$ cat config.mk
export PLATFORM = asap7
export DESIGN_NAME = regfile_scoreboard
export DESIGN_NICKNAME = d
export VERILOG_FILES = /design/src/rtl/riscv_pkg.sv /design/src/rtl/sb_counter.sv /design/src/rtl/regfile_scoreboard.sv
export SDC_FILE = /design/constraint.sdc
export NUM_CORES = 2
export LEC_CHECK = 0
export ABC_AREA = 0
export BUFFER_PORTS_ARGS = -buffer_cell BUFx2_ASAP7_75t_R
export CAP_MARGIN = 20
export CORE_MARGIN = 1
export CORE_UTILIZATION = 58
export CORNER = TC
export CTS_CLUSTER_SIZE = 30
export DETAILED_ROUTE_END_ITERATION = 12
export GPL_ROUTABILITY_DRIVEN = 0
export PLACE_DENSITY_LB_ADDON = 0.1
export SKIP_CTS_REPAIR_TIMING = 1
export SLEW_MARGIN = 20
export SYNTH_ARGS = -nofsm -noshare
export SYNTH_HDL_FRONTEND = slang
export SYNTH_SLANG_ARGS = --single-unit
$ cat constraint.sdc
# times in ps, capacitances in fF
create_clock -name clk -period 805 [get_ports clk]
set_clock_uncertainty 15 [all_clocks]
set_input_delay 161 -clock clk [delete_from_list [all_inputs] [get_ports clk]]
set_output_delay 161 -clock clk [all_outputs]
set_load 1 [all_outputs]
$ cat src/rtl/riscv_pkg.sv
// Shared integer-core types: register width, register count and address type.
package riscv_pkg;
  localparam int XLEN       = 32;
  localparam int NREGS      = 32;
  localparam int REG_ADDR_W = 5;

  typedef logic [REG_ADDR_W-1:0] reg_addr_t;
  typedef logic [XLEN-1:0]       xlen_t;
endpackage

$ cat src/rtl/sb_counter.sv
// One pending-write counter: increments on issue, drops by 0..2 per cycle
// (writeback retire and execute cancel), clamps at both ends.
module sb_counter #(
  parameter int CNT_W = 2
) (
  input  logic             clk,
  input  logic             rst_n,
  input  logic             inc,
  input  logic [1:0]       dec,
  output logic [CNT_W-1:0] cnt,
  output logic [CNT_W-1:0] eff
);
  localparam logic [CNT_W+1:0] MAXV = {2'b00, {CNT_W{1'b1}}};

  logic [CNT_W+1:0] up;
  logic [CNT_W+1:0] dec_w;
  logic [CNT_W+1:0] nxt;

  // net the events; never go below zero and never wrap past the top
  always_comb begin
    up    = {2'b00, cnt} + {{(CNT_W+1){1'b0}}, inc};
    dec_w = {{CNT_W{1'b0}}, dec};
    nxt   = (up < dec_w) ? '0 : up - dec_w;
    if (nxt > MAXV) nxt = MAXV;
    eff   = (cnt < dec_w[CNT_W-1:0] || dec_w > {2'b00, cnt}) ? '0
          : cnt - dec_w[CNT_W-1:0];
  end

  // counter state
  always_ff @(posedge clk or negedge rst_n) begin
    if (!rst_n) cnt <= '0;
    else        cnt <= nxt[CNT_W-1:0];
  end
endmodule

$ cat src/rtl/regfile_scoreboard.sv
// Decode-side register file with writeback bypass and a per-register
// pending-write scoreboard that raises StallD on read-after-write hazards.
module regfile_scoreboard
  import riscv_pkg::*;
#(
  parameter int CNT_W = 2
) (
  input  logic             clk,
  input  logic             rst_n,
  input  logic [4:0]       A1D,
  input  logic [4:0]       A2D,
  input  logic             UsesRs1D,
  input  logic             UsesRs2D,
  output logic [XLEN-1:0]  RD1D,
  output logic [XLEN-1:0]  RD2D,
  input  logic             IssueD,
  input  logic             RegWriteD,
  input  logic [4:0]       RdD,
  input  logic             CancelE,
  input  logic             RegWriteE,
  input  logic [4:0]       RdE,
  input  logic             RegWriteW,
  input  logic [4:0]       RdW,
  input  logic [XLEN-1:0]  ResultW,
  output logic             StallD,
  output logic [NREGS-1:0] BusyMask
);
  xlen_t [NREGS-1:0]            rf;
  logic  [NREGS-1:0][CNT_W-1:0] cnt;
  logic  [NREGS-1:0][CNT_W-1:0] eff;
  logic  [NREGS-1:0]            inc;
  logic  [NREGS-1:0]            ret_w;
  logic  [NREGS-1:0]            can_e;
  logic  [NREGS-1:0]            eff_nz;
  logic  [NREGS-1:0]            cnt_max;

  // register storage; x0 is never written
  always_ff @(posedge clk or negedge rst_n) begin
    if (!rst_n)                       rf <= '0;
    else if (RegWriteW && RdW != '0)  rf[RdW] <= ResultW;
  end

  // read ports: x0 reads zero, a same-cycle writeback is forwarded,
  // and the ports are held at zero while reset is asserted
  always_comb begin
    RD1D = '0;
    RD2D = '0;
    if (rst_n) begin
      if (A1D == '0)                        RD1D = '0;
      else if (RegWriteW && RdW == A1D)     RD1D = ResultW;
      else                                  RD1D = rf[A1D];
      if (A2D == '0)                        RD2D = '0;
      else if (RegWriteW && RdW == A2D)     RD2D = ResultW;
      else                                  RD2D = rf[A2D];
    end
  end

  // x0 never has a pending write
  assign cnt[0]     = '0;
  assign eff[0]     = '0;
  assign inc[0]     = 1'b0;
  assign ret_w[0]   = 1'b0;
  assign can_e[0]   = 1'b0;
  assign eff_nz[0]  = 1'b0;
  assign cnt_max[0] = 1'b0;

  for (genvar i = 1; i < NREGS; i++) begin : g_sb
    assign inc[i]   = IssueD && !StallD && RegWriteD && (RdD == reg_addr_t'(i));
    assign ret_w[i] = RegWriteW && (RdW == reg_addr_t'(i));
    assign can_e[i] = CancelE && RegWriteE && (RdE == reg_addr_t'(i));

    sb_counter #(.CNT_W(CNT_W)) u_cnt (
      .clk   (clk),
      .rst_n (rst_n),
      .inc   (inc[i]),
      .dec   ({1'b0, ret_w[i]} + {1'b0, can_e[i]}),
      .cnt   (cnt[i]),
      .eff   (eff[i])
    );

    assign eff_nz[i]  = (eff[i] != '0);
    assign cnt_max[i] = (cnt[i] == {CNT_W{1'b1}});
  end

  // hazard stall: a source still waiting on an older writer, or the
  // destination counter already full
  always_comb begin
    StallD = (UsesRs1D && A1D != '0 && eff_nz[A1D])
          || (UsesRs2D && A2D != '0 && eff_nz[A2D])
          || (RegWriteD && RdD != '0 && cnt_max[RdD]);
  end

  // debug view of which registers have writes in flight
  always_comb begin
    for (int i = 0; i < NREGS; i++) BusyMask[i] = (cnt[i] != '0);
  end
endmodule

==> flow_summary.ini <==
[layout]
fin_nets = 8998
layout_commonest_cell = AO21x1
area_delta_synth_final_pct = 6.193
drive_gt1_share_pct = 27.73
diodes = 0
mostFrequentLayoutCells = AO21x1 (1373), DFFASRHQNx1 (1054), TIEHIx1 (1054), NAND2x1 (736), INVx1 (723)
postLayoutCellArea_um2 = 1110

[logic_synthesis]
synth-xor-area-share_pct = 0.8131
synth_top_flop_cell = DFFASRHQNx1
ys_ff_latch = 1054
syn_inst = 8226
synthArstFlopShare_pct = 100.0
yosysTopAreaCell = DFFASRHQNx1
synth_comb_area_leader = compound AO/OA/AOI/OAI gates
seq_area_frac_synth_pct = 38.22
synthSimpleGateAreaFrac_pct = 24.30
syn_area_um2 = 1045
synth.distinct_cells = 51
ys_top_cells_by_area = DFFASRHQNx1 (38%), AO21x1 (11%), OA211x2 (7.8%)
synth.avg_cell_area_um2 = 0.1271
synth-compound-area-share_pct = 27.80
synthAdderAreaFrac_pct = 0.01953
synth_top_area_share_pct = 38.22
synth_warnings = 1

[floorplan]
num_io_pins = 163
start_util_pct = 58.55
die_w_um = 44.45
die_y_um = 44.45
die-area_um2 = 1976
core_area_um2 = 1785
rows = 156

[global_routing]
groute.usage.overall_pct = 21.42
grt-ovfl-total = 0
grt_max_degree = 108
grt_pass1_vias = 73850
grt_pass1_wl_um = 50180

[route]
post-route-drc-count = 0
wl_m3_um = 17030
wl_um = 36520
m2_length_um = 9889
final_antenna_net_count = 0
wl_per_cell_um = 3.895
wl_m4_um = 7916
dr.pass1.iters = 6
drt_iter0_markers = 3260
viasPerCell = 9.532
vias = 89360

[clock_network]
clkSinkCount = 1054
htreeDepth = 2
cts_buffers = 61
clock-root-buffer = BUFx8
clk_latency_ps = 129
clk_pin_slew_ps = 19
cts_tree = done
cts.path.max_buffers = 3

[critical_path]
cp.arrival_ps = 627
crit_path_top_delay_cell = BUFx10
max_stage_delay_ps = 61
cp_data_required_time_ps = 629
startpoint_type = input port
path_class = in -> out
cp_max_fo = 66
end_kind = output pin
crit_chain = BUFx8, BUFx10, AND2x2, AO21x1, OA222x2, AO32x1, OA211x2, INVx1, OA211x2, AO21x1, AND2x2, BUFx2

[timing]
worstMarginPinSlew_ps = 288.2
timing.final.ws_setup_ps = 1.864
period_minus_slack_ps = 803.1
finalSetupViolations = 0
hold_viol = 0
rsz0062_at_grt = false
drv_slew = 0
slew_headroom_pct = 9.939
fin_tns_setup_ps = 0
fmax_ghz = 1.245
period_share_pct = 99.77

[min_path]
hold_class = in -> async

[power]
p_leak_uw = 0.7849
power_density_nw_per_um2 = 4467
peakVddDrop_v = 0.002976
p_total_uw = 4959

[job]
maxCapViolCount = 0

[placement]
dpl_worst_slack_ps = 10.29
placedInstanceArea_um2 = 1083
hpwl_um = 21890
io_buffers = 161

[outcome]
status = complete, no violations
[Yosys cell counts, types with 88 or more instances]
master / number
AO21x1: 1373
DFFASRHQNx1: 1054
BUFx2: 794
NAND2x1: 736
INVx1: 734
AND2x2: 699
OA211x2: 698
NOR2x1: 543
OR3x1: 331
AND3x1: 272
OA21x2: 202
OA222x2: 129
OR2x2: 88
[final timing paths]
path                       depth (start not counted)                  start  slack (ps)               endpoint
hold / removal                                     1                  rst_n          15   g_sb[4].u_cnt.cnt[0]
setup reg to reg                                  12  g_sb[20].u_cnt.cnt[0]         252  g_sb[11].u_cnt.cnt[0]
hold reg to reg                                    1                rf[858]          50                rf[858]
max in group asynchronous                          4                  rst_n         339                rf[950]
min in group clk                                   1                rf[858]          50                rf[858]
setup / recovery                                  12                 A2D[1]           2               RD2D[18]
[flip-flops by register name, indices dropped and copies added (netlist names)]
signal	count
rf	992
g_sb.u_cnt.cnt	62
[worst max-delay path, delay by kind of cell]
family | cells | cell delay (ps)
buffers and inverters | 4 | 123
and+or+nand+nor | 2 | 74
AOI/OAI and AO/OA | 6 | 169
[metal layers]
layer / GRT usage [%] / share of wire (%) / vias to the layer above
M7: 0 / 0.011 / -
M6: 0.2216 / 0.23 / 2
M5: 5.583 / 4.4 / 55
M4: 9.536 / 22 / 1057
M3: 42.23 / 47 / 10830
M2: 48.46 / 27 / 48640
M1: - / - / 28770
[cell families after synthesis]
logic type               count (synthesis)
AO/OA/AOI/OAI                         2726
XOR/XNOR                                53
adder cells (fa/ha/maj)                  1
buffers and inverters                 1553
flip-flops                            1054
other                                    2
AND/OR/NAND/NOR                       2837
[power breakdown]
group | leakage [uW] | internal, uW | switching, uW
Clock | 0.0390 | 624 | 607
Combinational | 0.563 | 859 | 777
Sequential | 0.183 | 1760 | 331
Total | 0.785 | 3240 | 1710
[stage by stage]
step / cells / hold WS [ps] / utilization, %
finish: 9374 / 15.25 / 62.17
detailed placement: 9256 / 48.99 / 60.63
floorplan: 9279 / 43.65 / -
global route: 9374 / 9.201 / 62.17
global placement: 9256 / 47.74 / 60.63
CTS: 9371 / 8.887 / 62.11
[area by class of cell]
class | instances | area, um2
Clock inverter | 20 | 2.916
Timing Repair Buffer | 403 | 40.42
Sequential cell | 1054 | 399.6
Tap cell | 391 | 11.40
Tie cell | 1055 | 46.15
Multi-Input combinational cell | 5617 | 553.4
Fill cell | 9704 | 675.4
Inverter | 739 | 32.75
Clock buffer | 95 | 23.49
(Power assumes the default switching activity.)
